**src/rtl/vreg_pkg.sv**
```systemverilog
// vreg_pkg: shared sizes, scheduler state encoding and op codes for the vector register file scheduler
package vreg_pkg;
  localparam int NUM_VREG = 8;
  localparam int NUM_ELEM = 16;
  localparam int ADDR_W   = 3;
  localparam int EIDX_W   = 4;
  typedef enum logic [1:0] {
    IDLE = 2'd0,
    PAR  = 2'd1,
    SER  = 2'd2
  } state_t;
  localparam logic OP_RD = 1'b0;
  localparam logic OP_WR = 1'b1;
endpackage

```
**src/rtl/vreg_rr_arb.sv**
```systemverilog
// vreg_rr_arb: two-requester round-robin arbiter owning the last-served flag
module vreg_rr_arb (
  input  logic i_clk,
  input  logic i_rst_n,
  input  logic i_en,
  input  logic i_req_p,
  input  logic i_req_s,
  output logic o_win_p,
  output logic o_win_s
);
  logic r_last_s;
  assign o_win_p = i_en & i_req_p & (~i_req_s | r_last_s);
  assign o_win_s = i_en & i_req_s & (~i_req_p | ~r_last_s);
  // remember who was served last; starts as serial so parallel wins the first tie
  always_ff @(posedge i_clk or negedge i_rst_n)
    if (!i_rst_n) r_last_s <= 1'b1;
    else if (o_win_p | o_win_s) r_last_s <= o_win_s;
endmodule

```
**src/rtl/vreg_port_sched.sv**
```systemverilog
// vreg_port_sched: register-file access scheduler for ALU parallel and LSU serial requests (VREG_SCHED_B2B_EN enables back-to-back handover)
module vreg_port_sched
  import vreg_pkg::*;
(
  input  logic              i_clk,
  input  logic              i_rst_n,
  input  logic              i_req_p,
  input  logic              i_op_p,
  input  logic [ADDR_W-1:0] i_addr_p,
  input  logic [ADDR_W-1:0] i_addr2_p,
  output logic              o_gnt_p,
  input  logic              i_req_s,
  input  logic              i_op_s,
  input  logic [ADDR_W-1:0] i_addr_s,
  input  logic [ADDR_W-1:0] i_addr2_s,
  output logic              o_gnt_s,
  output logic              o_valid_s,
  output logic [EIDX_W-1:0] o_elem_s,
  output logic              o_done_s,
  output logic              o_busy,
  output logic [ADDR_W-1:0] o_vaddr,
  output logic [ADDR_W-1:0] o_vaddr2,
  output logic              o_vrd_p,
  output logic              o_vwr_p,
  output logic              o_vrd_s,
  output logic              o_vwr_s
);
  state_t            r_state;
  logic [EIDX_W-1:0] r_cnt;
  logic              r_op;
  logic [ADDR_W-1:0] r_vaddr;
  logic [ADDR_W-1:0] r_vaddr2;
  logic              w_last;
  logic              w_arb_en;
  logic              w_win_p;
  logic              w_win_s;
  logic              w_par;
  logic              w_ser;
  assign w_par  = (r_state == PAR);
  assign w_ser  = (r_state == SER);
  assign w_last = w_ser && (r_cnt == EIDX_W'(NUM_ELEM - 1));
`ifdef VREG_SCHED_B2B_EN
  assign w_arb_en = (r_state == IDLE) || w_par || w_last;
`else
  assign w_arb_en = (r_state == IDLE);
`endif
  vreg_rr_arb u_arb (
    .i_clk   (i_clk),
    .i_rst_n (i_rst_n),
    .i_en    (w_arb_en),
    .i_req_p (i_req_p),
    .i_req_s (i_req_s),
    .o_win_p (w_win_p),
    .o_win_s (w_win_s)
  );
  // state, element counter and captured op/addresses; counter wraps to 0 after the last element
  always_ff @(posedge i_clk or negedge i_rst_n)
    if (!i_rst_n) begin
      r_state  <= IDLE;
      r_cnt    <= '0;
      r_op     <= OP_RD;
      r_vaddr  <= '0;
      r_vaddr2 <= '0;
    end else begin
      r_cnt   <= w_ser ? r_cnt + 1'b1 : '0;
      r_state <= w_win_p ? PAR : w_win_s ? SER : (w_par || w_last) ? IDLE : r_state;
      if (w_win_p) {r_op, r_vaddr, r_vaddr2} <= {i_op_p, i_addr_p, i_addr2_p};
      else if (w_win_s) {r_op, r_vaddr, r_vaddr2} <= {i_op_s, i_addr_s, i_addr2_s};
    end
  assign o_gnt_p   = w_par;
  assign o_vrd_p   = w_par & (r_op == OP_RD);
  assign o_vwr_p   = w_par & (r_op == OP_WR);
  assign o_valid_s = w_ser;
  assign o_vrd_s   = w_ser & (r_op == OP_RD);
  assign o_vwr_s   = w_ser & (r_op == OP_WR);
  assign o_gnt_s   = w_ser && (r_cnt == '0);
  assign o_done_s  = w_last;
  assign o_elem_s  = r_cnt;
  assign o_busy    = (r_state != IDLE);
  assign o_vaddr   = r_vaddr;
  assign o_vaddr2  = r_vaddr2;
endmodule
```
**config.mk**
```make
export PLATFORM = ihp-sg13g2
export DESIGN_NAME = vreg_port_sched
export DESIGN_NICKNAME = d
export VERILOG_FILES = /design/src/rtl/vreg_pkg.sv /design/src/rtl/vreg_rr_arb.sv /design/src/rtl/vreg_port_sched.sv
export SDC_FILE = /design/constraint.sdc
export NUM_CORES = 1
export LEC_CHECK = 0
export ABC_AREA = 1
export BUFFER_PORTS_ARGS = -buffer_cell sg13g2_buf_4
export CELL_PAD_IN_SITES_DETAIL_PLACEMENT = 1
export CELL_PAD_IN_SITES_GLOBAL_PLACEMENT = 2
export CORE_UTILIZATION = 27
export DETAILED_ROUTE_END_ITERATION = 12
export PLACE_DENSITY_LB_ADDON = 0.1
export SLEW_MARGIN = 20
export SYNTH_ARGS = -nofsm -noshare
export SYNTH_HDL_FRONTEND = slang
export SYNTH_HIERARCHICAL = 1
export SYNTH_SLANG_ARGS = --single-unit
export TNS_END_PERCENT = 20
```
**constraint.sdc**
```tcl
create_clock -name i_clk -period 1.2 [get_ports i_clk]
set_input_delay 0.18 -clock i_clk [delete_from_list [all_inputs] [get_ports i_clk]]
set_output_delay 0.18 -clock i_clk [all_outputs]
set_load 0.05 [all_outputs]
```
* Yosys cells after proc, flatten, opt, wreduce, memory -nomap -nowiden
Index checks and enable logic that the tools add are counted.
** Operators by class
- Add/subtract/negate cells :: 1
- Eq/ne operators :: 3
- Muxes and demuxes :: 10
- Bitwise gates (word level) :: 15
- Reduce and logical (&&, ||, !) cells :: 8
** Operator list (count)
- two-way mux 3 bit :: 4
- AND 1 bit :: 8
- two-way mux 2 bit :: 3
- adder 4 x 1 -> 4 bit, second input constant :: 1
- == test 4 bit, second input constant :: 1
- zero test 4 bit :: 1
- two-way mux 4 bit :: 1
- NOT 1 bit :: 4
- nonzero test 2 bit :: 2
- bitwise OR 1 bit :: 3
- nonzero test 3 bit :: 1
- == test 2 x 1 -> 1 bit, second input constant :: 1
- == test 2 bit, second input constant :: 1
- logical AND 1 bit :: 2
- zero test 2 bit :: 1
- two-way mux 1 bit :: 2
- logical OR 1 bit :: 1
** Word-level totals
- Register bits after elaboration :: 14
- Input bits :: 18
- Word-level logic and storage cells :: 43

* Depth between registers and ports, before layout
Gate-level depths: netlist of run 1.
- Depth after elaboration :: 6
- Mapped depth :: 9
- Mapped depth without buffers :: 8

* Cells and area by module
Netlist of run 1, hierarchy kept.
** Modules (own cells, without submodules)
- vreg_port_sched :: instances 1, cells an instance 79, area each 1170.3 µm², sequential area each 636.9 µm²
- vreg_rr_arb :: instances 1, cells an instance 9, area each 119.8 µm², sequential area each 49.0 µm²

* Worst setup path before layout of run 1
Ideal clock, no wire load.
- Kind :: register to output
- Start point :: register r_state[1]
- End point :: output o_gnt_s
- Data arrival time :: 1.231 ns
- Data required time :: 1.020 ns
- Setup slack :: -0.211 ns
- Stages on the path, launching flop included :: 5
- Cells stage by stage :: dfrbpq_1 inv_2 nor2_2 inv_2 nor4_1
** Between the ends
- Cells in the longest elaborated chain, start to end :: 2
** RTL lines
- from (decl) :: line vreg_port_sched.sv:28 : state_t r_state;
- from (signal assigned) :: line vreg_port_sched.sv:66 : r_state <= w_win_p ? PAR : w_win_s ? SER : (w_par || w_last) ? IDLE : r_state;
- == test 2 bit :: line vreg_port_sched.sv:40 : assign w_ser = (r_state == SER);
- named net o_valid_s :: line vreg_port_sched.sv:17 : output logic o_valid_s,
- logical AND 1 bit :: line vreg_port_sched.sv:76 : assign o_gnt_s = w_ser && (r_cnt == '0);
- to (decl) :: line vreg_port_sched.sv:16 : output logic o_gnt_s,
The timed path passes the listed nets, and every way through them passes these cells.

* Worst setup path after layout of run 1
- Start point :: register r_state[1]
- End point :: output o_done_s
** Between the ends
- Cells in the longest elaborated chain, start to end :: 2
** RTL lines
- == test 2 bit :: line vreg_port_sched.sv:40
- logical AND 1 bit :: line vreg_port_sched.sv:41 : assign w_last = w_ser && (r_cnt == EIDX_W'(NUM_ELEM - 1));
- to (decl) :: line vreg_port_sched.sv:19 : output logic o_done_s,
Every way passes these cells.

==> results of run 1 <==
[registers in the layout, summed over array words and instances (netlist names)]
name            flops
o_elem_s            4
o_vaddr2            3
o_vaddr             3
r_state             2
r_op                1
u_arb/r_last_s      1
[power by group through the flow]
stage	Combinational (mW)	Clock (mW)	Sequential (mW)
finish	1.06	0.149	0.952
global route	1.14	0.178	0.970
detailed placement	1.02	0	0.968
global placement	1.00	0	0.963
floorplan	0.464	0	1.13
CTS	1.04	0.157	0.951
[cell usage after synthesis]
cell / instances
o21ai_1: 1
nand3_1: 11
dfrbpq_1: 14
nand2_1: 26
nor2_1: 7
inv_2: 5
nand2_2: 3
nor4_1: 1
a21oi_1: 3
buf_8: 1
nor3_1: 4
nor2_2: 3
nor2b_2: 1
inv_1: 8
[metal layers]
| metal | GRT usage, % | part of all wire (%) | routed length (um) |
|---|---|---|---|
| Metal5 | 0 | 0 | 0 |
| Metal2 | 11.4 | 57 | 1860 |
| Metal3 | 6.40 | 43 | 1420 |
| Metal4 | 0 | 0 | 0 |
[kinds of logic (layout without fill, tap and decap cells)]
group | after synthesis | in the layout | share of synthesized area [%]
compound gates | 4 | 4 | 2.81
buf+inv | 14 | 61 | 8.02
flops | 14 | 14 | 53.2
simple gates | 56 | 56 | 36.0
[stage by stage]
step / setup TNS, ns / setup slack, ns / cells / hold WS (ns)
after floorplan: 0 / 0.0750 / 88 / 0.277
after global placement: 0 / 0.194 / 127 / 0.294
after detailed placement: 0 / 0.104 / 127 / 0.301
after CTS: 0 / 0.0278 / 130 / 0.164
after global routing: -0.0620 / -0.0445 / 135 / 0.151
final: 0 / 0.0648 / 135 / 0.168
[final cells by class]
type	instances	area share, %
Sequential cell	14	35.6
Timing Repair Buffer	45	31.8
Multi-Input combinational cell	60	26.7
Inverter	13	4.51
Clock buffer	3	1.41
[what timing repair did]
item,CTS,global route
hold buffers,0,0
setup buffers,0,5
pin swaps,0,3
gates resized for setup,2,5
endpoints found under the setup margin,1,11
[critical path: cells and delay by family (launching register included)]
family	cells	cell delay, ns
buf+inv	4	0.29
simple gates	2	0.26
flops	1	0.22
[worst paths after layout]
check,start,endpoint
setup / recovery,r_state[1],o_done_s
hold / removal,i_req_p,u_arb/r_last_s
setup reg to reg,r_state[1],o_vaddr2[2]
hold reg to reg,o_elem_s[0],o_elem_s[0]
max in group asynchronous,i_rst_n,o_elem_s[1]
min in group asynchronous,i_rst_n,o_vaddr2[1]
==> results.md, run 1 <==
- Syn. warnings: 4
- Commonest cells after routing, fill and taps aside: buf_4, nand2_1, dfrbpq_1, nand3_1
- Post-Syn Area: between 1000 and 1500 sq um
- Sequential area share after synthesis: around 53%
- Critical Path RT: between 1 and 1.5 ns
- Clock Sinks: 14
- Placer Congestion: ~0.49
- Status: finished, final reports clean
- Clk slew on worst S/H paths: around 0.090 ns
- Slew headroom: between 90% and 100%
- Measured slew at the worst slew-check pin: between 0.2 and 0.25 ns
- Hold Path Cell Cnt: 3
- CORE AREA: between 4000 and 5000 sq um
- CP max stage delay: between 0.2 and 0.25 ns
- Worst EP arrival: 0.96 ns
- DP HPWL: approximately 2700 um
- Hold Crit Class: in2reg
- First-pass DRT Iterations: 4
- Synth area leaders: dfrbpq_1, nand2_1, nand3_1
- N_taps: 0
- Vias: slightly below 700
- NumNets Final: roughly 160
- RSZ-0062 raised after global routing: yes
- Period minus WS final: between 1 and 1.5 ns
- Power density over cell area: around 1100 nW/um^2
- Flop-to-flop setup slack: ~0.11 ns
- Synth unique cells: 14
- DR vias/cell: around 5
- CP Launch Type: flop
- Clk pwr share: under 10%
- Final setup vio count: 0
- Row count: 17
- Pins over their fanout limit: 0
- Die Height: between 100 and 150 um
- FF+latch count, synth: 14
- Num CTS Buffers: 3
- Slew Limit Fails: 0
- CP Max Fanout: 5
- Ant diodes: 0
- Final wirelength: 3280 um
- Initial Utilization: between 20% and 30%
- CTS max path bufs: 2
- Sw Ratio: just under 40%
- Seq pwr share: 44.1%
- Die outline area: 10800 sq um
- Comb pwr share: 49.0%
- Clock root cell: buf_2
- Die Width: around 100 um
- Worst skew pair latency: around 0.18 ns
- Global route total overflow: 0
- WL/cell: 24.3 um
- Avg Inst Size Synth: 14.7 sq um
- FMAX: 0.881 GHz
- Area Growth Syn to Fin: 49.6%
- Routed Antenna Nets: 0
- GRT Total Usage: 4.28%
- Crit path capture type: output port
- Max cap viols: 0
- Internal Power: approximately 1.3 mW
- Cell leakage power: 159 nW
- CTS tree: done
- DR iter-0 viols: 35
- Pwr Total: 2.16 mW
- Residual DRC count: 0
- Yosys top cell by area: dfrbpq_1
- Initial antenna violation count: 0
- Reg area: a little under 700 sq um
- # port buffers: 36
- Pin count of the biggest net entering global routing: 9
- Fillers: about 310
- Final hold violation count: 0
- Multi-input gate area: roughly 520 sq um
- Synth Instances: 88
- Total I/O pin count: 37
- Post-Syn Nets: approximately 110
- Clock H-tree levels: 1
- Crit share post-route: between 90% and 100%
- Share of post-route cells with drive strength above 1: between 40% and 50%
- Maximum vdd drop: approximately 4.2 mV
- Placed instance area: between 1500 and 2000 sq um
- WS Path Type: reg2out
- Worst Skew: 0.00637 ns
- Reg2Reg Depth: 9
- Post-Route Utilization: around 44%
- Yosys top cell area share: 53.2%
- CP max-delay cell: dfrbpq_2
- Switch Pwr: roughly 0.84 mW
- Final instance area: 1930 sq um
- First-pass GRT wire length: 4940 um
- Worst path cell trace: buf_8, inv_4, nor2_2, nand3_1, inv_1, buf_4
- Vias in the first global route: roughly 740
- Most common cell after layout, fill and taps aside: buf_4
Power figures use the tool's default switching activity.
==> inputs of run 2 (changes only) <==
SETUP_SLACK_MARGIN = 0.3   (was unset)
==> run 2 against run 1 <==
- clock power is 3% higher
- total power is 9.2% higher
- die area stayed put
- cell count is 11% higher
- global-route usage is 0.45 points higher
- sequential cell count stayed put
- register-to-register slack better by 0.08 ns
- sequential power is 1% higher
- critical path depth is 1 lower
- setup slack better by 0.088 ns
==> results.md, run 2 (synthesis gave the netlist of run 1 again) <==
- Ant diodes: 0
- Row count: 17
- DR iter-0 viols: 25
- Clk pwr share: around 6.5%
- NumNets Final: between 150 and 200
- Crit path capture type: output port
- Fillers: 317
- Die Width: around 100 um
- CP max stage delay: ~0.22 ns
- Reg area: ~700 sq um
- Maximum vdd drop: 6.00 mV
- Worst skew pair latency: approximately 0.17 ns
- Critical Path RT: 1.02 ns
- Clock root cell: buf_2
- Critical path origin: o_elem_s[1]
- RSZ-0062 raised after global routing: yes
- WL/cell: about 25 um
- Initial Utilization: between 20% and 30%
- Cell leakage power: 146 nW
- Pins over their fanout limit: 0
- # port buffers: 36
- Sw Ratio: between 30% and 40%
- Power density over cell area: 1100 nW/um^2
- Routed Antenna Nets: 0
- Final wirelength: approximately 3700 um
- Pin count of the biggest net entering global routing: 9
- CORE AREA: about 4400 sq um
- GRT Total Usage: 4.72%
- Die Height: roughly 100 um
- Hold Crit Class: in2reg
- Vias: between 700 and 800
- Num CTS Buffers: 3
- Placed instance area: between 1500 and 2000 sq um
- DP HPWL: 2640 um
- Measured slew at the worst slew-check pin: about 0.22 ns
- Vias in the first global route: slightly below 800
- First-pass GRT wire length: roughly 5500 um
- Crit share post-route: between 80% and 90%
- Clock H-tree levels: 1
- Clk slew on worst S/H paths: 0.08 ns
- Flop-to-flop setup slack: 0.19 ns
- Share of post-route cells with drive strength above 1: 48.7%
- CP Launch Type: flop
- Max cap viols: 0
- Worst path cell trace: nand2_2, nor2b_2, nand3_1, inv_1, buf_8
- Worst Skew: a little over 0.005 ns
- Worst EP arrival: 0.87 ns
- Most common cell after layout, fill and taps aside: buf_4
- Status: finished, final reports clean
- Reg-to-reg startpoint: r_state[1]
- First-pass DRT Iterations: 4
- Total I/O pin count: 37
- FMAX: ~0.95 GHz
- Global route total overflow: 0
- CTS max path bufs: 2
- Area Growth Syn to Fin: 65.8%
- Multi-input gate area: about 550 sq um
- Placer Congestion: slightly below 0.5
- Initial antenna violation count: 0
- TNS Setup: 0 ns
- Non-Filler Instances: 150
- Largest register FFs: 4
- Residual DRC count: 0
- Hold buffer count at CTS: 0
- Final instance area: about 2100 sq um
- DR vias/cell: about 4.8
- Period minus WS final: ~1.0 ns
- Placed insts: ~130
- Final setup vio count: 0
- Critical path's top delay family: simple AND/OR/NAND/NOR gates
- Internal Power: around 1.4 mW
- CTS tree: done
- Seq pwr share: between 40% and 50%
- N_taps: 0
- Switch Pwr: ~0.91 mW
- Die outline area: about 11000 sq um
- HP Start: i_op_s
- CP bufs+invs: 2
- WS Path Type: reg2out
- Comb pwr share: 52.5%
- CP Max Fanout: 4
- Final hold violation count: 0
- Clock Sinks: 14
- Slew Limit Fails: 0
- Slew headroom: slightly above 90%
- CP max-delay cell: dfrbpq_2
- Commonest cells after routing, fill and taps aside: buf_4, nand2_1, buf_1, nand3_1, dfrbpq_1
-- run 2: power groups by stage --
stage	combinational [mW]	sequential (mW)	clock (mW)
after floorplan	0.467	1.14	0
after global placement	0.995	0.977	0
after detailed placement	1.01	0.978	0
after CTS	1.16	0.965	0.164
after global routing	1.33	0.983	0.181
final	1.24	0.966	0.153
-- run 2: area by class of cell --
class,count,share of cell area (%)
inverter,13,4.16
clock buffer,4,1.61
timing repair buffer,59,36.0
multi-input combinational,60,25.8
sequential,14,32.5
-- run 2: worst min-delay path, delay by kind of cell --
| kind | cells | cell delay, ns |
|---|---|---|
| AND/OR/NAND/NOR | 2 | 0.08 |
| buffers and inverters | 1 | 0.06 |
-- run 2: what timing repair did --
| action | in CTS | in global routing |
|---|---|---|
| pin swaps | 8 | 5 |
| endpoints found under the setup margin | 17 | 19 |
| setup buffers | 16 | 4 |
| gates resized for setup | 18 | 6 |
-- run 2: path summary, 6_finish.rpt --
kind	endpoint	cells past startpoint
hold reg to reg	o_vaddr[1]	2
hold / removal	r_op	3
min in group asynchronous	o_vaddr[2]	1
setup / recovery	o_done_s	5
setup reg to reg	r_state[1]	9
max in group asynchronous	u_arb/r_last_s	2
-- run 2: routing by layer --
layer	GRT usage, %	wire length, um	up-vias
Metal4	0	64	0
Metal3	6.60	1430	7
Metal5	0	0	-
Metal1	-	-	410
Metal2	13.2	2180	306
-- run 2: through the flow --
step	hold slack, ns	utilization, %	power (mW)	worst slack (ns)
finish	0.181	48.5	2.35	0.153
global route	0.161	48.5	2.50	0.0509
CTS	0.169	46.8	2.29	0.162
detailed placement	0.294	41.4	1.99	0.121
global placement	0.294	41.4	1.97	0.173
floorplan	0.277	-	1.60	0.0921
==> inputs of run 3 (changes only) <==
BUFFER_PORTS_ARGS = -buffer_cell sg13g2_buf_2   (was -buffer_cell sg13g2_buf_4)
SYNTH_HIERARCHICAL = unset   (was 1)
==> run 3 against run 2 <==
- first-iteration DRC count decreased by 48%
- total power decreased by 64%
- combinational power shrank 97%
- critical endpoint is now o_gnt_s
==> results.md, run 3 <==
- Status: finished, final reports clean
- CTS tree: done
- GRT Total Usage: under 10%
- Sequential area share after synthesis: approximately 50%
- Power density over cell area: 424 nW/um^2
- First-pass DRT Iterations: 2
- Worst EP arrival: between 0.8 and 0.9 ns
- Multiplexer share of the synthesized area: 0%
- Area Growth Syn to Fin: 48.5%
- Reg area: just under 700 sq um
- Die Height: ~110 um
- Cell leakage power: 167 nW
- Post-synthesis xor/xnor area fraction: 0%
- Most frequent cell after synthesis: nand2_1
- DR iter-0 viols: 13
- Reg-to-reg startpoint: r_state[0]
- Final hold slack: about 0.24 ns
- Final wirelength: between 3000 and 4000 um
- Synth cell count leaders: nand2_1, inv_1, nand3_1, dfrbpq_1, nor2_1
- Share of post-route cells with drive strength above 1: a little over two fifths
- Crit path capture type: output port
- Yosys top cell by area: dfrbpq_1
- Placer Congestion: ~0.5
- Yosys top cell area share: between 50% and 60%
- # port buffers: 36
- Total I/O pin count: 37
- Clock Sinks: 14
- NumNets Final: 179
- Pin count of the biggest net entering global routing: 9
- Worst Skew: just over 0.0005 ns
- Multi-input gate area: 568 sq um
- Post-Syn Area: 1360 sq um
- Hold Crit Class: in2async
- Global route total overflow: 0
- Routed Antenna Nets: 0
- Initial Utilization: around 28%
- R2r endpoint: o_vaddr2[2]
- CORE AREA: between 4000 and 5000 sq um
- Fillers: approximately 380
- Die Width: between 100 and 150 um
- Max cap viols: 0
- Clock root cell: buf_4
- TNS Setup: 0 ns
- Ys flop type: dfrbpq_1
- Vias in the first global route: ~860
- Commonest cells after routing, fill and taps aside: buf_2, nand2_1, inv_1, nand3_1, buf_1
- Critical Path RT: approximately 1 ns
- WS Path Type: reg2out
- CP Max Fanout: 5
- Synth Instances: around 100
- DR vias/cell: between 4 and 5
- Largest register FFs: 4
- Period minus WS final: approximately 0.99 ns
- Slew headroom: approximately 88%
- Die outline area: 11200 sq um
- Residual DRC count: 0
- Pwr Total: about 0.86 mW
- WL/cell: 21.6 um
- Row count: 18
- Clk slew on worst S/H paths: ~0.05 ns
- FMAX: 1.01 GHz
- Synth unique cells: 14
- CTS max path bufs: 2
- FF+latch count, synth: 14
- Worst skew pair latency: 0.18 ns
- N_taps: 0
- Maximum vdd drop: 2.23 mV
- Measured slew at the worst slew-check pin: roughly 0.31 ns
- Initial antenna violation count: 0
- RSZ-0062 raised after global routing: yes
- Most common cell after layout, fill and taps aside: buf_2
- CP Launch Type: flop
- Synth area leaders: dfrbpq_1, nand2_1, nand3_1
- Combinational family with the most area after synthesis: simple AND/OR/NAND/NOR gates
- WL Metal3: about 1400 um
- Post-synthesis compound-gate area fraction: approximately 3.3%
- Ant diodes: 0
- Final setup vio count: 0
- First-pass GRT wire length: between 5000 and 6000 um
- Clock H-tree levels: 1
- Placed instance area: roughly 1700 sq um
- Vias: around 780
- Metal2 Routed Length: around 2000 um
- Routed wl Metal4: roughly 13 um
- Simple-Gate Fraction of Synth Area: about a third
- DP HPWL: ~2700 um
- Syn. warnings: 1
- Post-Syn Nets: between 100 and 150
- Avg Inst Size Synth: roughly 13 sq um
- Reg2Reg Depth: 7
- Slew Limit Fails: 0
- Num CTS Buffers: 3
- Pins over their fanout limit: 0
- Crit share post-route: roughly 82%
- Final hold violation count: 0
- Flop-to-flop setup slack: around 0.28 ns
- Final instance area: around 2000 sq um
-- run 3: cell types whose count changed in the layout (fill, tap and decap cells not counted), moves of 3 or more --
cell	delta
inv_1	+13
nand2_2	-3
buf_2	+32
o21ai_1	+3
buf_4	-29
nand3_1	+5
buf_1	-8
-- run 3: what timing repair did --
item / in CTS / in global routing
pin swaps: 3 / 6
resized for setup: 20 / 6
hold buffers: 0 / 0
endpoints found under the setup margin: 15 / 16
setup buffers: 7 / 6
-- run 3: layout make-up --
class / count / share of cell area (%)
Timing Repair Buffer: 54 / 27.9
Clock buffer: 4 / 2.51
Sequential cell: 14 / 34.3
Multi-Input combinational cell: 64 / 28.1
Inverter: 24 / 7.18
-- run 3: cells by family (layout without fill, tap and decap cells) --
family | count (synthesis) | count (layout)
and+or+nand+nor | 59 | 59
buffers and inverters | 25 | 82
DFF | 14 | 14
AOI/OAI and AO/OA | 5 | 5
-- run 3: through the flow --
stage / util [%] / instances / setup WS [ns]
finish: 42.1 / 160 / 0.214
global route: 42.1 / 160 / 0.137
CTS: 40.2 / 154 / 0.218
detailed placement: 36.1 / 143 / 0.231
global placement: 36.1 / 143 / 0.237
floorplan: - / 103 / 0.0461
-- run 3: power breakdown --
| group | internal [mW] | switching [mW] |
|---|---|---|
| Clock | 0.102 | 0.103 |
| Combinational | 0.0194 | 0.0194 |
| Sequential | 0.614 | 0 |
-- run 3: worst max-delay path: stages, from the launching register on --
cell      delay, ns
dfrbpq_2       0.21
inv_2          0.04
nor2_2         0.08
inv_4          0.05
nor4_2         0.13
buf_8          0.13
-- run 3: worst max path at each step --
| stage | from | endpoint | slack, ns |
|---|---|---|---|
| after floorplan | o_elem_s[0] | o_done_s | 0.05 |
| after global placement | r_state[0] | o_vaddr[1] | 0.24 |
| after detailed placement | r_state[0] | o_vaddr[0] | 0.23 |
| after CTS | r_state[1] | o_gnt_s | 0.22 |
| after global routing | r_state[1] | o_done_s | 0.14 |
| final | r_state[1] | o_gnt_s | 0.21 |
-- run 3: layer usage --
metal,vias to the layer above,part of all wire [%],track usage [%]
Metal1,442,-,-
Metal2,338,58,11.4
Metal3,2,41,6.69
Metal4,0,0.38,0
Metal5,-,0,0
